--- src/rtl/spectro_fifo_writer.sv ---
// -----------------------------------------------------------------------------
// spectro_fifo_writer
//
// Producer side of the four spectrometer channel FIFOs. A raster stream of
// 10-bit pixels is split, one row at a time, across channels 0-3 in the
// interleaved kernel order that the binning block expects on the read side.
//
// Column col is split into group g = col/8 and offset o = col%8. Offsets
// 2k and 2k+1 form a pair, and both pixels of a pair go to the same channel:
//   even group : channel k,     written in ascending order  (o=2k, then 2k+1)
//   odd group  : channel 3-k,   written in descending order (o=2k+1, then 2k)
// This way every channel receives exactly two words per group.
//
// Ports
//   clk                        single clock domain
//   RST                        synchronous, active-high reset
//   pix_data / pix_valid       pixel sample and its valid strobe
//   pix_sol                    start-of-line, only meaningful on a valid beat
//   pix_ready                  block accepts a pixel this cycle
//   spectroChannelN_DATA       write data to FIFO N (held when not writing)
//   spectroChannelN_FIFO_WR    write strobe to FIFO N
//   spectroChannelN_FIFO_FULL  FIFO N full, suppresses writes to it
//   row_count                  completed rows, wraps modulo 2^ROW_CNT_W
//   sync_err                   one-cycle pulse on a misplaced start-of-line
// -----------------------------------------------------------------------------
module spectro_fifo_writer #(
  parameter int ROW_PIXELS = 1280,
  parameter int ROW_CNT_W  = 16
) (
  input  logic                 clk,
  input  logic                 RST,
  input  logic [9:0]           pix_data,
  input  logic                 pix_valid,
  input  logic                 pix_sol,
  output logic                 pix_ready,
  output logic [9:0]           spectroChannel0_DATA,
  output logic                 spectroChannel0_FIFO_WR,
  input  logic                 spectroChannel0_FIFO_FULL,
  output logic [9:0]           spectroChannel1_DATA,
  output logic                 spectroChannel1_FIFO_WR,
  input  logic                 spectroChannel1_FIFO_FULL,
  output logic [9:0]           spectroChannel2_DATA,
  output logic                 spectroChannel2_FIFO_WR,
  input  logic                 spectroChannel2_FIFO_FULL,
  output logic [9:0]           spectroChannel3_DATA,
  output logic                 spectroChannel3_FIFO_WR,
  input  logic                 spectroChannel3_FIFO_FULL,
  output logic [ROW_CNT_W-1:0] row_count,
  output logic                 sync_err
);

  // One extra bit so that bit 3 (group parity) exists even for 8-pixel rows.
  localparam int               COL_W    = $clog2(ROW_PIXELS) + 1;
  localparam logic [COL_W-1:0] COL_LAST = COL_W'(ROW_PIXELS - 1);
  localparam logic [COL_W-1:0] COL_ONE  = COL_W'(1);

  typedef enum logic [1:0] {
    S_FIRST,
    S_SECOND,
    S_DRAIN
  } state_t;

  state_t               state_q, state_d;
  logic [COL_W-1:0]     col_q, col_d;
  logic [9:0]           hold_q, hold_d;
  logic [9:0]           pend_q, pend_d;
  logic [1:0]           pendCh_q, pendCh_d;
  logic [ROW_CNT_W-1:0] rowCount_q, rowCount_d;
  logic                 syncErr_q, syncErr_d;
  logic [3:0][9:0]      dataLast_q, dataLast_d;

  logic [3:0]       full;
  logic [3:0]       wrEn;
  logic [9:0]       wrData;
  logic             ready;
  logic             accept;
  logic             misSol;
  logic             oddGroup;
  logic [1:0]       pairIdx;
  logic [1:0]       pairCh;
  logic [COL_W-1:0] colInc;

  assign full = {spectroChannel3_FIFO_FULL, spectroChannel2_FIFO_FULL,
                 spectroChannel1_FIFO_FULL, spectroChannel0_FIFO_FULL};

  // Group parity and pair index come straight from the column bits; in
  // S_SECOND col_q addresses the second pixel, which shares both with the
  // first pixel of its pair.
  assign oddGroup = col_q[3];
  assign pairIdx  = col_q[2:1];
  assign pairCh   = oddGroup ? (2'd3 - pairIdx) : pairIdx;
  assign colInc   = (col_q == COL_LAST) ? '0 : col_q + COL_ONE;

  // A start-of-line away from column 0 restarts the row.
  assign misSol   = pix_valid && pix_sol && (col_q != '0);

  // Next-state and write decode. Writes are combinational so that the first
  // word of a pair leaves in the same cycle its second pixel is accepted.
  always_comb begin
    state_d    = state_q;
    col_d      = col_q;
    hold_d     = hold_q;
    pend_d     = pend_q;
    pendCh_d   = pendCh_q;
    rowCount_d = rowCount_q;
    syncErr_d  = 1'b0;
    dataLast_d = dataLast_q;
    wrEn       = 4'b0000;
    wrData     = '0;
    ready      = 1'b0;

    unique case (state_q)
      S_FIRST:  ready = 1'b1;
      // A restart never writes, so it is not gated by the pair channel.
      S_SECOND: ready = misSol || !full[pairCh];
      S_DRAIN:  ready = !full[pendCh_q];
      default:  ready = 1'b0;
    endcase

    accept = pix_valid && ready;

    unique case (state_q)
      S_FIRST: begin
        if (accept) begin
          hold_d    = pix_data;
          col_d     = misSol ? COL_ONE : colInc;
          syncErr_d = misSol;
          state_d   = S_SECOND;
        end
      end

      S_SECOND: begin
        if (accept) begin
          if (misSol) begin
            // Unpaired hold is dropped; this pixel becomes column 0.
            hold_d    = pix_data;
            col_d     = COL_ONE;
            syncErr_d = 1'b1;
          end else begin
            wrEn[pairCh] = 1'b1;
            wrData       = oddGroup ? pix_data : hold_q;
            pend_d       = oddGroup ? hold_q : pix_data;
            pendCh_d     = pairCh;
            col_d        = colInc;
            if (col_q == COL_LAST) begin
              rowCount_d = rowCount_q + 1'b1;
            end
            state_d = S_DRAIN;
          end
        end
      end

      S_DRAIN: begin
        // The pending word drains while the next first-of-pair is taken.
        if (!full[pendCh_q]) begin
          wrEn[pendCh_q] = 1'b1;
          wrData         = pend_q;
          if (accept) begin
            hold_d    = pix_data;
            col_d     = misSol ? COL_ONE : colInc;
            syncErr_d = misSol;
            state_d   = S_SECOND;
          end else begin
            state_d = S_FIRST;
          end
        end
      end

      default: state_d = S_FIRST;
    endcase

    for (int c = 0; c < 4; c++) begin
      if (wrEn[c]) begin
        dataLast_d[c] = wrData;
      end
    end
  end

  // State registers with synchronous reset.
  always_ff @(posedge clk) begin
    if (RST) begin
      state_q    <= S_FIRST;
      col_q      <= '0;
      hold_q     <= '0;
      pend_q     <= '0;
      pendCh_q   <= '0;
      rowCount_q <= '0;
      syncErr_q  <= 1'b0;
      dataLast_q <= '0;
    end else begin
      state_q    <= state_d;
      col_q      <= col_d;
      hold_q     <= hold_d;
      pend_q     <= pend_d;
      pendCh_q   <= pendCh_d;
      rowCount_q <= rowCount_d;
      syncErr_q  <= syncErr_d;
      dataLast_q <= dataLast_d;
    end
  end

  // Handshake and FIFO outputs are forced quiet for the whole reset cycle.
  assign pix_ready = ready && !RST;

  assign spectroChannel0_FIFO_WR = wrEn[0] && !RST;
  assign spectroChannel1_FIFO_WR = wrEn[1] && !RST;
  assign spectroChannel2_FIFO_WR = wrEn[2] && !RST;
  assign spectroChannel3_FIFO_WR = wrEn[3] && !RST;

  assign spectroChannel0_DATA = RST ? '0 : (wrEn[0] ? wrData : dataLast_q[0]);
  assign spectroChannel1_DATA = RST ? '0 : (wrEn[1] ? wrData : dataLast_q[1]);
  assign spectroChannel2_DATA = RST ? '0 : (wrEn[2] ? wrData : dataLast_q[2]);
  assign spectroChannel3_DATA = RST ? '0 : (wrEn[3] ? wrData : dataLast_q[3]);

  assign row_count = rowCount_q;
  assign sync_err  = syncErr_q;

endmodule

--- config.mk ---
export PLATFORM = ihp-sg13g2
export DESIGN_NAME = spectro_fifo_writer
export DESIGN_NICKNAME = d
export VERILOG_FILES = /design/src/rtl/spectro_fifo_writer.sv
export SDC_FILE = /design/constraint.sdc
export NUM_CORES = 1
export LEC_CHECK = 0
export BUFFER_PORTS_ARGS = -buffer_cell sg13g2_buf_2
export CAP_MARGIN = 40
export CORE_UTILIZATION = 50
export DETAILED_ROUTE_END_ITERATION = 16
export GPL_ROUTABILITY_DRIVEN = 0
export PLACE_DENSITY = 0.77
export SETUP_SLACK_MARGIN = 0.1
export SLEW_MARGIN = 20
export SYNTH_ARGS = -nofsm -noshare
export SYNTH_HDL_FRONTEND = slang
export SYNTH_SLANG_ARGS = --single-unit
export TNS_END_PERCENT = 1
--- constraint.sdc ---
create_clock -name clk -period 2.8 [get_ports clk]
set_input_delay 0.84 -clock clk [delete_from_list [all_inputs] [get_ports clk]]
set_output_delay 0.84 -clock clk [all_outputs]
set_load 0.03 [all_outputs]
== After elaboration in Yosys (flattened, before gate mapping) ==
Index checks and enable logic that the tools add are counted.

* Register bits after elaboration: 93
* Word-level logic and storage cells: 100
* Output and inout port bits: 62

* Multiplexer cells: 49
* Bitwise gates (word level): 1
* $add $sub $neg: 3
* Reductions and logical operators: 24
* Equality and inequality tests: 8
* Magnitude comparators: 4

{| class="wikitable"
|+ Operator list
! kind !! count
|-
| 2-to-1 mux 10 bit || 17
|-
| 2-to-1 mux 12 bit || 4
|-
| one-hot mux 10 bit (3 select lines) || 1
|-
| one-hot mux 12 bit (2 select lines) || 1
|-
| one-hot mux 10 bit (2 select lines) || 1
|-
| adder 16 x 1 -> 16 bit (second input constant) || 1
|-
| adder 12 x 1 -> 12 bit (second input constant) || 1
|-
| equality test 12 x 11 -> 1 bit (second input constant) || 1
|-
| 2-to-1 mux 4 bit || 3
|-
| AND reduction 4 bit || 3
|-
| nonzero test 12 bit || 1
|-
| logical AND 1 bit || 10
|-
| 2-to-1 mux 2 bit || 5
|-
| inequality test 2 bit (second input constant) || 5
|-
| 2-to-1 mux 1 bit || 9
|-
| one-hot mux 4 bit (2 select lines) || 1
|-
| less-than comparator 2 x 3 -> 1 bit (second input constant) || 2
|-
| one-hot mux 1 bit (3 select lines) || 2
|-
| one-hot mux 2 bit (3 select lines) || 1
|-
| binary-select mux 1 bit (select 2 bit) || 2
|-
| demux 1 bit (select 2 bit) || 2
|-
| >= comparator 2 x 1 -> 1 bit (second input constant) || 2
|-
| zero test 1 bit || 3
|-
| AND reduction 3 bit || 1
|-
| other kinds (10) || 10
|}

== Logic depth before layout (Yosys ltp) ==
Gate-level depths: netlist of the first run.

* Depth in word-level cells: 12
* Depth in mapped cells: 12
* Depth with buffers taken out: 6

== Worst setup path after synthesis of the first run ==
No wires, ideal clock.

* Path type: in2out
* Start point: in spectroChannel1_FIFO_FULL
* End point: out spectroChannel3_DATA[0]
* Path slack: -206 ps
* Stages: 10
* Buffers on the path: 4
* Required time: 1,960 ps
* Arrival time: 2,166 ps
* Path through: nand2_1 mux4_1 nand4_1 buf_1 a21oi_1 buf_2 buf_2 a22oi_1 buf_1 a221oi_1

* Longest elaborated chain between the ends: 10
* Elaborated cells on any way between the ends: 17

{| class="wikitable"
|+ Ends and longest elaborated chain
! item !! RTL line !! text
|-
| start: declaration || 41 || <nowiki>input logic spectroChannel1_FIFO_FULL,</nowiki>
|-
| binary-select mux 1 bit (select 2 bit) || 115 || <nowiki>S_SECOND: ready = misSol || !full[pairCh];</nowiki>
|-
| 2-to-1 mux 1 bit (implied by the code) || 115 ||
|-
| zero test 1 bit || 115 ||
|-
| logical OR 1 bit || 115 ||
|-
| one-hot mux 1 bit (3 select lines) || 112 || <nowiki>unique case (state_q)</nowiki>
|-
| logical AND 1 bit || 120 || <nowiki>accept = pix_valid && ready;</nowiki>
|-
| 2-to-1 mux 10 bit or 2-to-1 mux 4 bit (tied branches) || 133 || <nowiki>if (accept) begin</nowiki>
|-
| one-hot mux 10 bit (2 select lines) or one-hot mux 4 bit (2 select lines) (tied branches) || 122 || <nowiki>unique case (state_q)</nowiki>
|-
| 2-to-1 mux 10 bit (*) || - ||
|-
| 2-to-1 mux 10 bit (*) || 213 || <nowiki>assign spectroChannel3_DATA = RST ? '0 : (wrEn[3] ? wrData : dataLast_q[3]);</nowiki>
|-
| end: declaration || 45 || <nowiki>output logic [9:0] spectroChannel3_DATA,</nowiki>
|}

Every way passes the cells marked *; elsewhere a longest branch is shown, timed or not. The select of a mux whose other input is x is not followed.

== Final worst setup path of the first run ==
* Start point: in spectroChannel2_FIFO_FULL
* End point: reg col_q[6]

* Longest elaborated chain between the ends: 9
* Elaborated cells on any way between the ends: 14

{| class="wikitable"
|+ Ends and longest elaborated chain
! item !! RTL line !! text
|-
| start: declaration || 44 || <nowiki>input logic spectroChannel2_FIFO_FULL,</nowiki>
|-
| binary-select mux 1 bit (select 2 bit) || 115 ||
|-
| 2-to-1 mux 1 bit (implied by the code) || 115 ||
|-
| zero test 1 bit || 115 ||
|-
| logical OR 1 bit || 115 ||
|-
| one-hot mux 1 bit (3 select lines) || 112 ||
|-
| logical AND 1 bit || 120 ||
|-
| 2-to-1 mux 12 bit (2 in a row) || - ||
|-
| one-hot mux 12 bit (2 select lines) || - ||
|-
| end signal: assignment || 192 || <nowiki>col_q <= col_d;</nowiki>
|-
| end: declaration || 64 || <nowiki>logic [COL_W-1:0] col_q, col_d;</nowiki>
|}

Several ways; a longest one is shown, not always the timed one. The select of a mux whose other input is x is not followed.
A chain may end at the register's enable or synchronous reset.

==> results.sh, run 1 <==
export IMPL_swShare_pct=17.5
export IMPL_crit_buf_inv=27
export IMPL_switching_power_mw=0.606
export IMPL_dr_pass1_iters=5
export IMPL_syn_cell_area_um2=9960
export IMPL_p_int_mw=2.85
export IMPL_yosysSeqAreaShare_pct=45.7
export IMPL_end_kind="flop"
export IMPL_cp_top_family="buffers and inverters"
export IMPL_rows=36
export IMPL_clockBufferDepth=2
export IMPL_fmax_mhz=313
export IMPL_synth_seq_cells=93
export IMPL_n_fill_cell=888
export IMPL_hpwl_um=17300
export IMPL_grt_overflow=0
export IMPL_grt_use_total_pct=10.1
export IMPL_die_w_um=176
export IMPL_cts_root_buf="buf_8"
export IMPL_design_area_um2=13200
export IMPL_io_pins=80
export IMPL_grt_pass1_vias=5525
export IMPL_status="complete, but fails checks"
export IMPL_vias=5635
export IMPL_slowest_delay_ns=0.18
export IMPL_drc=0
export IMPL_hp_class="flop to flop"
export IMPL_fin_ws_ns=-0.399
export IMPL_min_period_over_period_pct=114
export IMPL_drive_gt1_share_pct=19.0
export IMPL_pwr_share_clk_pct=36.3
export IMPL_clock_sinks=93
export IMPL_cpMostUsedCell="buf_1"
export IMPL_reg2reg_from="pendCh_q[1]"
export IMPL_final_nets=911
export IMPL_critical_path_class="input port to flop"
export IMPL_pwr_share_comb_pct=9.5
export IMPL_drv_fanout=1
export IMPL_drtIter0Drc=504
export IMPL_syn_to_final_growth_pct=32.3
export IMPL_grt_pass1_wl_um=36100
export IMPL_insertion_delay_ns=0.30
export IMPL_initial_utilization_pct=52.0
export IMPL_routed_wl_metal4_um=1480
export IMPL_crit_slowest_cell="a221oi_1"
export IMPL_synth_cell_types=33
export IMPL_period_needed_ns=3.20
export IMPL_drt_total_wl_um=23100
export IMPL_setup_viol=55
export IMPL_crit_required_ns=2.98
export IMPL_grt_max_degree=17
export IMPL_fp_dieH_um=176
export IMPL_placed_area_um2=11800
export IMPL_p_seq_share_pct=54.2
export IMPL_yosysWarnings=1
export IMPL_crit_cells=33
export IMPL_hold_slack_ns=0.312
export IMPL_die_area_um2=31000
export IMPL_taps=0
export IMPL_worstMarginPinSlew_ns=0.316
export IMPL_maxCapViolCount=0
export IMPL_cp_arrival_ns=3.38
export IMPL_crit_fanout=5
export IMPL_crit_end="col_q[6]"
export IMPL_h_tree_depth=4
export IMPL_power_density_nw_per_um2=262
export IMPL_syn_avg_cell_area_um2=16.2
export IMPL_finalHoldViolCount=0
export IMPL_core_area_um2=19100
export IMPL_fin_util_pct=68.9
export IMPL_netlist_instances=615
export IMPL_violations="fanout limit, setup timing"
export IMPL_crit_path_start="spectroChannel2_FIFO_FULL"
export IMPL_place_ws_ns=-0.274
export IMPL_io_buffers=79
export IMPL_vdd_drop_max_uv=8460
export IMPL_start_kind="input port"
export IMPL_rsz0062_at_grt="true"
export IMPL_fin_skew_ns=0.00804
export IMPL_worstReg2RegEnd="col_q[6]"
export IMPL_cts_tree="done"
export IMPL_reg2reg_depth=32
export IMPL_drt_metal2_wl_um=11900
export IMPL_ff2ff_setup_slack_ns=-0.12
export IMPL_power_leakage_nw=464
export IMPL_viasPerCell=6.30
export IMPL_wl_metal3_um=9780
export IMPL_ant_nets=0
export IMPL_drv_slew=0
export IMPL_routedWlPerCell_um=25.9
export IMPL_setup_tns_ns=-13.98
export IMPL_clkTransAtPathRegs_ns=0.03
export IMPL_relSlewSlack_pct=87.4
export IMPL_cts_buffers=17
export IMPL_antenna_found_initial=0
export IMPL_diodes=0
[layout make-up]
| type | count | area (µm²) | share of cell area, % |
|---|---|---|---|
| Sequential cell | 93 | 4560 | 34.6 |
| Clock buffer | 17 | 749 | 5.69 |
| Timing Repair Buffer | 243 | 2360 | 17.9 |
| Multi-Input combinational cell | 429 | 4740 | 35.9 |
| Inverter | 16 | 87.1 | 0.661 |
| Clock inverter | 3 | 16.3 | 0.124 |
| Tie cell | 93 | 675 | 5.12 |
[cell usage in the layout (no fill, tap or decap), types with 5 or more instances in the layout]
master,count
nor3_1,26
inv_1,19
nand2_2,8
nor2b_1,20
a21oi_1,26
and2_1,8
tiehi,93
a221oi_1,84
nor4_1,5
nand2b_1,10
nand4_1,11
buf_16,18
a22oi_1,11
buf_1,114
a21o_1,8
buf_8,16
nor2_1,90
nand3_1,12
nand2_1,36
mux2_1,38
dfrbpq_1,93
buf_4,13
o21ai_1,6
buf_2,99
[tightest hold or removal path: cells and delay by family, from the launching register on]
family             cells  cell delay, ns
DFF                    1            0.18
and+or+nand+nor        1            0.04
AOI/OAI and AO/OA      1            0.06
[repair_timing]
action                     4_1_cts  5_1_grt
setup buffers                   32        4
pin swaps                       23       20
setup endpoints to repair       45       55
hold buffers                     0        0
resized for setup               36       21
[flip-flops by register name (all words and copies together), names as in the netlist]
signal,flops
col_q,12
dataLast_q,40
hold_q,10
pendCh_q,2
pend_q,10
row_count,16
state_q,2
sync_err,1
[synth_stat cells]
master     n  area share (%)
a21o_1    11             1.4
a21oi_1   29             2.6
a221oi_1  84              12
a22oi_1   11             1.2
and2_1    10            0.91
and3_1     1            0.13
and4_1     3            0.44
and4_2     1            0.16
buf_1     66             4.8
buf_16     2            0.91
buf_2      6            0.55
buf_4      2            0.29
dfrbpq_1  93              46
inv_1     16            0.87
mux2_1    38             6.9
mux4_1     1            0.38
nand2_1   44             3.2
nand2b_1  11             1.0
nand3_1   12             1.1
nand3b_1   2            0.26
nand4_1   11             1.2
nor2_1    91             6.6
nor2b_1   22             2.0
nor3_1    27             2.5
nor4_1     5            0.55
nor4_2     2            0.44
o21ai_1    6            0.55
or2_1      1           0.091
or3_1      1            0.13
or4_1      1            0.15
tiehi      1           0.073
xnor2_1    3            0.44
xor2_1     1            0.15
[per-stage QoR]
step	total power, mW	instances
6_report	3.46	894
5_1_grt	3.56	894
4_1_cts	3.45	890
3_5_place_dp	2.15	838
3_3_place_gp	2.14	838
2_1_floorplan	2.07	707
[metal layers]
metal	up-vias	track usage, %	share of wire (%)
Metal4	4	0.510	6.4
Metal2	2584	26.1	51
Metal5	-	0	0.048
Metal1	2789	-	-
Metal3	258	15.1	42
[cells by family (layout without fill, tap and decap cells)]
| group | after synthesis | after routing | share of synthesized area (%) |
|---|---|---|---|
| muxes | 39 | 39 | 7.30 |
| xor gates and xnor gates | 4 | 4 | 0.583 |
| buffers and inverters | 92 | 279 | 7.43 |
| and+or+nand+nor | 245 | 245 | 20.8 |
| AOI/OAI and AO/OA | 141 | 141 | 18.0 |
| DFF | 93 | 93 | 45.7 |
| other | 1 | 93 | 0.0729 |
[worst min path at each step]
stage	from	to	slack, ns	cells past startpoint
floorplan	hold_q[0]	hold_q[0]	0.29	2
global placement	hold_q[0]	hold_q[0]	0.30	2
detailed placement	hold_q[4]	hold_q[4]	0.31	2
CTS	hold_q[4]	hold_q[4]	0.32	2
global route	hold_q[0]	hold_q[0]	0.34	2
finish	hold_q[5]	hold_q[5]	0.31	2
[power by group through the flow]
stage	Sequential (mW)	Clock, mW	Combinational [mW]
2_1_floorplan	1.88	0	0.185
3_3_place_gp	1.89	0	0.249
3_5_place_dp	1.89	0	0.256
4_1_cts	1.88	1.27	0.302
5_1_grt	1.88	1.33	0.356
6_report	1.88	1.26	0.327
Note: power is estimated with default switching activity, not from simulation.
==> inputs of run 2 (changes only) <==
--- a/config.mk
+++ b/config.mk
@@ -5,12 +5,15 @@
 export SDC_FILE = /design/constraint.sdc
 export NUM_CORES = 1
 export LEC_CHECK = 0
-export BUFFER_PORTS_ARGS = -buffer_cell sg13g2_buf_2
+export BUFFER_PORTS_ARGS = -buffer_cell sg13g2_buf_1
 export CAP_MARGIN = 40
-export CORE_UTILIZATION = 50
+export CELL_PAD_IN_SITES_DETAIL_PLACEMENT = 1
+export CELL_PAD_IN_SITES_GLOBAL_PLACEMENT = 1
+export CORE_UTILIZATION = 42
+export CTS_CLUSTER_DIAMETER = 40
 export DETAILED_ROUTE_END_ITERATION = 16
 export GPL_ROUTABILITY_DRIVEN = 0
-export PLACE_DENSITY = 0.77
+export PLACE_DENSITY = 0.8
 export SETUP_SLACK_MARGIN = 0.1
 export SLEW_MARGIN = 20
 export SYNTH_ARGS = -nofsm -noshare
==> run 2 against run 1 <==
  * The run still ends with fanout limit, setup timing unresolved
  * Largest power group unchanged
  * Critical path depth shrank 2
  * Register-to-register slack lost 0.22 ns
  * Critical path type unchanged
  * Sequential share of layout area shrank 0.32 points
  * Flip-flop and latch count is the same
  * Final cell count grew 1.9%
  * Critical endpoint is now dataLast_q[0]
  * Highest routed layer unchanged
==> results.sh, run 2 (synthesis gave the netlist of run 1 again) <==
export IMPL_h_tree_depth=4
export IMPL_violations="fanout limit, setup timing"
export IMPL_fin_ws_ns=-0.487
export IMPL_hpwl_um=19800
export IMPL_rsz0062_at_grt="true"
export IMPL_min_period_over_period_pct=117
export IMPL_drtIter0Drc=463
export IMPL_routed_wl_metal4_um=1200
export IMPL_taps=0
export IMPL_viasPerCell=6.13
export IMPL_die_w_um=189
export IMPL_drc=0
export IMPL_final_nets=928
export IMPL_fp_dieH_um=189
export IMPL_diodes=0
export IMPL_worstReg2RegEnd="dataLast_q[0]"
export IMPL_cp_arrival_ns=3.42
export IMPL_cts_root_buf="buf_8"
export IMPL_end_kind="flop"
export IMPL_vdd_drop_max_uv=3520
export IMPL_reg2reg_depth=30
export IMPL_clkTransAtPathRegs_ns=0.03
export IMPL_rows=40
export IMPL_drv_slew=0
export IMPL_crit_end="dataLast_q[0]"
export IMPL_n_fill_cell=1590
export IMPL_setup_viol=45
export IMPL_ff2ff_setup_slack_ns=-0.34
export IMPL_maxCapViolCount=0
export IMPL_cts_buffers=17
export IMPL_place_ws_ns=-0.380
export IMPL_largest_reg_flops=40
export IMPL_critical_path_class="input port to flop"
export IMPL_grt_overflow=0
export IMPL_reg2reg_from="col_q[1]"
export IMPL_die_area_um2=35700
export IMPL_slowest_delay_ns=0.21
export IMPL_design_area_um2=13300
export IMPL_drive_gt1_share_pct=14.5
export IMPL_insertion_delay_ns=0.30
export IMPL_grt_pass1_vias=5874
export IMPL_io_buffers=79
export IMPL_grt_max_degree=17
export IMPL_antenna_found_initial=0
export IMPL_drv_fanout=1
export IMPL_clockBufferDepth=2
export IMPL_vias=5584
export IMPL_cpMostUsedCell="buf_1"
export IMPL_syn_to_final_growth_pct=33.5
export IMPL_grt_use_total_pct=9.78
export IMPL_start_kind="input port"
export IMPL_core_area_um2=23200
export IMPL_dr_pass1_iters=5
export IMPL_cts_tree="done"
export IMPL_fin_skew_ns=0.00617
export IMPL_crit_slowest_cell="a221oi_1"
export IMPL_placed_area_um2=11900
export IMPL_power_leakage_nw=603
export IMPL_wl_metal3_um=10700
export IMPL_layout_commonest_cell="buf_1"
export IMPL_grt_pass1_wl_um=40300
export IMPL_ant_nets=0
export IMPL_drt_total_wl_um=26000
export IMPL_relSlewSlack_pct=84.5
export IMPL_routedWlPerCell_um=28.5
export IMPL_crit_fanout=4
export IMPL_finalHoldViolCount=0
export IMPL_crit_required_ns=2.93
export IMPL_hp_class="flop to flop"
export IMPL_status="complete, but fails checks"
export IMPL_power_density_nw_per_um2=259
export IMPL_initial_utilization_pct=42.9
export IMPL_period_needed_ns=3.29
export IMPL_worstMarginPinSlew_ns=0.388
export IMPL_io_pins=80
export IMPL_largest_register="dataLast_q"
export IMPL_fmax_mhz=304
export IMPL_clock_sinks=93
export IMPL_hold_buffers=0
export IMPL_setup_tns_ns=-14.66
export IMPL_final_cell_mix="buf_1, dfrbpq_1, tiehi, nor2_1, a221oi_1"
export IMPL_crit_path_start="spectroChannel3_FIFO_FULL"
export IMPL_drt_metal2_wl_um=14000
export IMPL_power_mw=3.45
## run 2: cell types whose count changed in the layout (fill, tap and decap cells not counted), moves of 2 or more
cell     previous run  this run
buf_1             114       161
buf_2              99        61
buf_4              13        17
buf_8              16        20
nand2_1            36        39
nand2_2             8         5
and2_1              8        10
and2_2              2         0
## run 2: metrics by stage
step,hold slack (ns),util [%],std cells
3_5_place_dp,0.307,51.2,858
2_1_floorplan,0.287,-,707
3_3_place_gp,0.299,51.2,858
6_report,0.315,57.3,911
5_1_grt,0.339,57.3,911
4_1_cts,0.315,56.4,907
## run 2: how the worst min path moves through the flow
stage                     end  startpoint  slack, ns  cells after the start
finish              hold_q[9]   hold_q[9]       0.31                      2
global placement    hold_q[1]   hold_q[1]       0.30                      2
detailed placement  hold_q[9]   hold_q[9]       0.31                      2
global route        hold_q[9]   hold_q[9]       0.34                      2
CTS                 hold_q[9]   hold_q[9]       0.32                      2
floorplan           hold_q[0]   hold_q[0]       0.29                      2
## run 2: power breakdown
part           total, mW  internal (mW)  switching [mW]
Sequential          1.88           1.86          0.0202
Combinational      0.309          0.123           0.186
Clock               1.26          0.858           0.405
Total               3.45           2.84           0.612
## run 2: layer usage
metal   track usage [%]  share of wire, %  vias up
Metal5                0             0.027        -
Metal4            0.674               4.6        2
Metal3             14.1                41      167
Metal2             25.7                54     2593
Metal1                -                 -     2822
## run 2: final cells by class
type                            count  area, µm²  share of cell area (%)
Multi-Input combinational cell    429       4710                    35.4
Inverter                           16       87.1                   0.655
Sequential cell                    93       4560                    34.3
Clock buffer                       17        749                    5.63
Clock inverter                      3       16.3                   0.123
Timing Repair Buffer              260       2510                    18.9
Tie cell                           93        675                    5.07
## run 2: critical path, delay by kind of cell
| kind | cells | cell delay, ns |
|---|---|---|
| buffers and inverters | 26 | 1.88 |
| AO/OA/AOI/OAI | 2 | 0.31 |
| multiplexers | 2 | 0.26 |
| AND/OR/NAND/NOR | 1 | 0.14 |
## run 2: what timing repair did
action                                 4_1_cts  5_1_grt
gates cloned                                 0        0
resized for setup                           66       24
endpoints found under the hold margin        0        0
setup buffers                               29        4
setup endpoints to repair                   45       46
pin swaps                                   27       14
==> inputs of run 3 (changes only) <==
--- a/config.mk
+++ b/config.mk
@@ -9,6 +9,7 @@
 export CAP_MARGIN = 40
 export CELL_PAD_IN_SITES_DETAIL_PLACEMENT = 1
 export CELL_PAD_IN_SITES_GLOBAL_PLACEMENT = 1
+export CORE_MARGIN = 24
 export CORE_UTILIZATION = 42
 export CTS_CLUSTER_DIAMETER = 40
 export DETAILED_ROUTE_END_ITERATION = 16
==> run 3 against run 2 <==
  * The run still ends with fanout limit, setup timing unresolved
  * Largest cell class unchanged
  * Wire length decreased by 1.7%
  * Sequential power about the same
  * Non-clock buffer count decreased by 23
  * Critical path type is now input port to output pin
==> results.sh, run 3 (synthesis gave the netlist of run 1 again) <==
export IMPL_fin_skew_ns=0.00569
export IMPL_drv_fanout=1
export IMPL_drtIter0Drc=355
export IMPL_final_cell_mix="buf_1, dfrbpq_1, tiehi, nor2_1, a221oi_1"
export IMPL_status="complete, but fails checks"
export IMPL_hpwl_um=20400
export IMPL_antenna_found_initial=0
export IMPL_die_w_um=202
export IMPL_diodes=0
export IMPL_die_area_um2=40800
export IMPL_taps=0
export IMPL_start_kind="input port"
export IMPL_drive_gt1_share_pct=14.8
export IMPL_largest_reg_flops=40
export IMPL_use_metal3_pct=12.6
export IMPL_hold_slack_ns=0.320
export IMPL_cts_tree="done"
export IMPL_io_pins=80
export IMPL_reg2reg_depth=12
export IMPL_grt_use_total_pct=8.36
export IMPL_fp_dieH_um=202
export IMPL_viasPerCell=6.09
export IMPL_drv_slew=0
export IMPL_cts_buffers=17
export IMPL_largest_register="dataLast_q"
export IMPL_relSlewSlack_pct=87.9
export IMPL_power_mw=3.45
export IMPL_worstReg2RegEnd="row_count[11]"
export IMPL_crit_required_ns=1.96
export IMPL_clkTransAtPathRegs_ns=0.03
export IMPL_crit_fanout=5
export IMPL_ant_nets=0
export IMPL_io_buffers=79
export IMPL_hp_class="flop to flop"
export IMPL_dr_pass1_iters=5
export IMPL_metal2_usage_pct=21.6
export IMPL_fin_util_pct=56.7
export IMPL_insertion_delay_ns=0.30
export IMPL_rsz0062_at_grt="true"
export IMPL_vdd_drop_max_uv=3960
export IMPL_fin_ws_ns=-0.241
export IMPL_grt_pass1_wl_um=40000
export IMPL_min_to="hold_q[1]"
export IMPL_layoutNonFillerInstCount=888
export IMPL_period_needed_ns=3.04
export IMPL_grt_overflow=0
export IMPL_fmax_mhz=329
export IMPL_clockBufferDepth=2
export IMPL_layout_commonest_cell="buf_1"
export IMPL_routedWlPerCell_um=28.7
export IMPL_grt_pass1_vias=5777
export IMPL_critical_path_class="input port to output pin"
export IMPL_clock_sinks=93
export IMPL_violations="fanout limit, setup timing"
export IMPL_n_fill_cell=1573
export IMPL_final_nets=905
export IMPL_design_area_um2=13200
export IMPL_grt_max_degree=17
export IMPL_hold_depth=2
export IMPL_grtUsagemetal4_pct=0.297
export IMPL_core_area_um2=23200
export IMPL_holdCritStartpoint="hold_q[1]"
export IMPL_vias=5408
export IMPL_h_tree_depth=4
export IMPL_drc=0
export IMPL_min_period_over_period_pct=109
export IMPL_placed_area_um2=11900
export IMPL_finalHoldViolCount=0
export IMPL_reg2reg_from="col_q[2]"
export IMPL_cp_arrival_ns=2.20
export IMPL_cts_root_buf="buf_8"
export IMPL_grt_busiest_layer="Metal2"
export IMPL_initial_utilization_pct=42.9
export IMPL_power_density_nw_per_um2=262
export IMPL_rows=40
export IMPL_ff2ff_setup_slack_ns=0.67
export IMPL_end_kind="output pin"
export IMPL_power_leakage_nw=617
export IMPL_drt_total_wl_um=25500
export IMPL_setup_viol=44
export IMPL_worstMarginPinSlew_ns=0.303
export IMPL_maxCapViolCount=0
export IMPL_dpl_cell_count=860
export IMPL_syn_to_final_growth_pct=32.3
==> run 3: cell types whose count changed in the layout (fill, tap and decap cells not counted), moves of 3 or more <==
cell	before	now
buf_4	17	13
buf_1	161	145
nor2b_2	1	4
buf_2	61	54
buf_8	20	24
nor2b_1	21	18
==> run 3: worst max-delay path by stage <==
stage,startpoint,end,slack (ns),cells past startpoint
finish,spectroChannel3_FIFO_FULL,spectroChannel3_DATA[2],-0.24,12
global route,spectroChannel3_FIFO_FULL,spectroChannel2_DATA[2],-0.35,11
CTS,spectroChannel0_FIFO_FULL,spectroChannel2_DATA[8],-0.21,11
detailed placement,spectroChannel2_FIFO_FULL,spectroChannel1_DATA[8],-0.39,10
global placement,spectroChannel0_FIFO_FULL,spectroChannel2_DATA[2],-0.27,10
floorplan,spectroChannel0_FIFO_FULL,spectroChannel3_DATA[9],-0.08,10
==> run 3: layout make-up <==
cell class                 count  area, µm²  share of cell area [%]
clock buffer                  17        749                    5.69
timing repair buffer         237       2360                    17.9
clock inverter                 3       16.3                   0.124
tie                           93        675                    5.12
inverter                      16       87.1                   0.661
multi-input combinational    429       4730                    35.9
sequential                    93       4560                    34.6
==> run 3: where the power goes <==
part           total, mW  internal (mW)  switching (mW)
Clock               1.27          0.858           0.410
Sequential          1.88           1.86          0.0174
Combinational      0.304          0.120           0.184
Total               3.45           2.84           0.611
==> run 3: per-stage QoR <==
| stage | setup TNS (ns) | worst slack, ns |
|---|---|---|
| final | -7.20 | -0.241 |
| after global placement | -9.52 | -0.267 |
| after CTS | -6.24 | -0.211 |
| after detailed placement | -12.47 | -0.392 |
| after floorplan | -2.68 | -0.0766 |
| after global routing | -11.35 | -0.349 |
==> run 3: routing by layer <==
layer | vias up | share of wire (%) | wire length (µm)
Metal5 | - | 0.086 | 22
Metal1 | 2768 | - | -
Metal3 | 111 | 42 | 10700
Metal4 | 3 | 2.4 | 624
Metal2 | 2526 | 56 | 14200
==> run 3: worst max-delay path: stages <==
cell	delay [ns]
buf_2	0.08
mux2_1	0.13
a221oi_1	0.21
a21oi_2	0.08
a21oi_2	0.10
buf_8	0.10
buf_8	0.07
a22oi_1	0.10
buf_4	0.12
buf_2	0.09
a221oi_1	0.14
buf_2	0.16
==> run 3: repair_timing <==
action	4_1_cts	5_1_grt
pin swaps	29	21
resized for setup	82	20
hold buffers	0	0
endpoints found under the setup margin	45	45
gates cloned	0	0
setup buffers	6	2
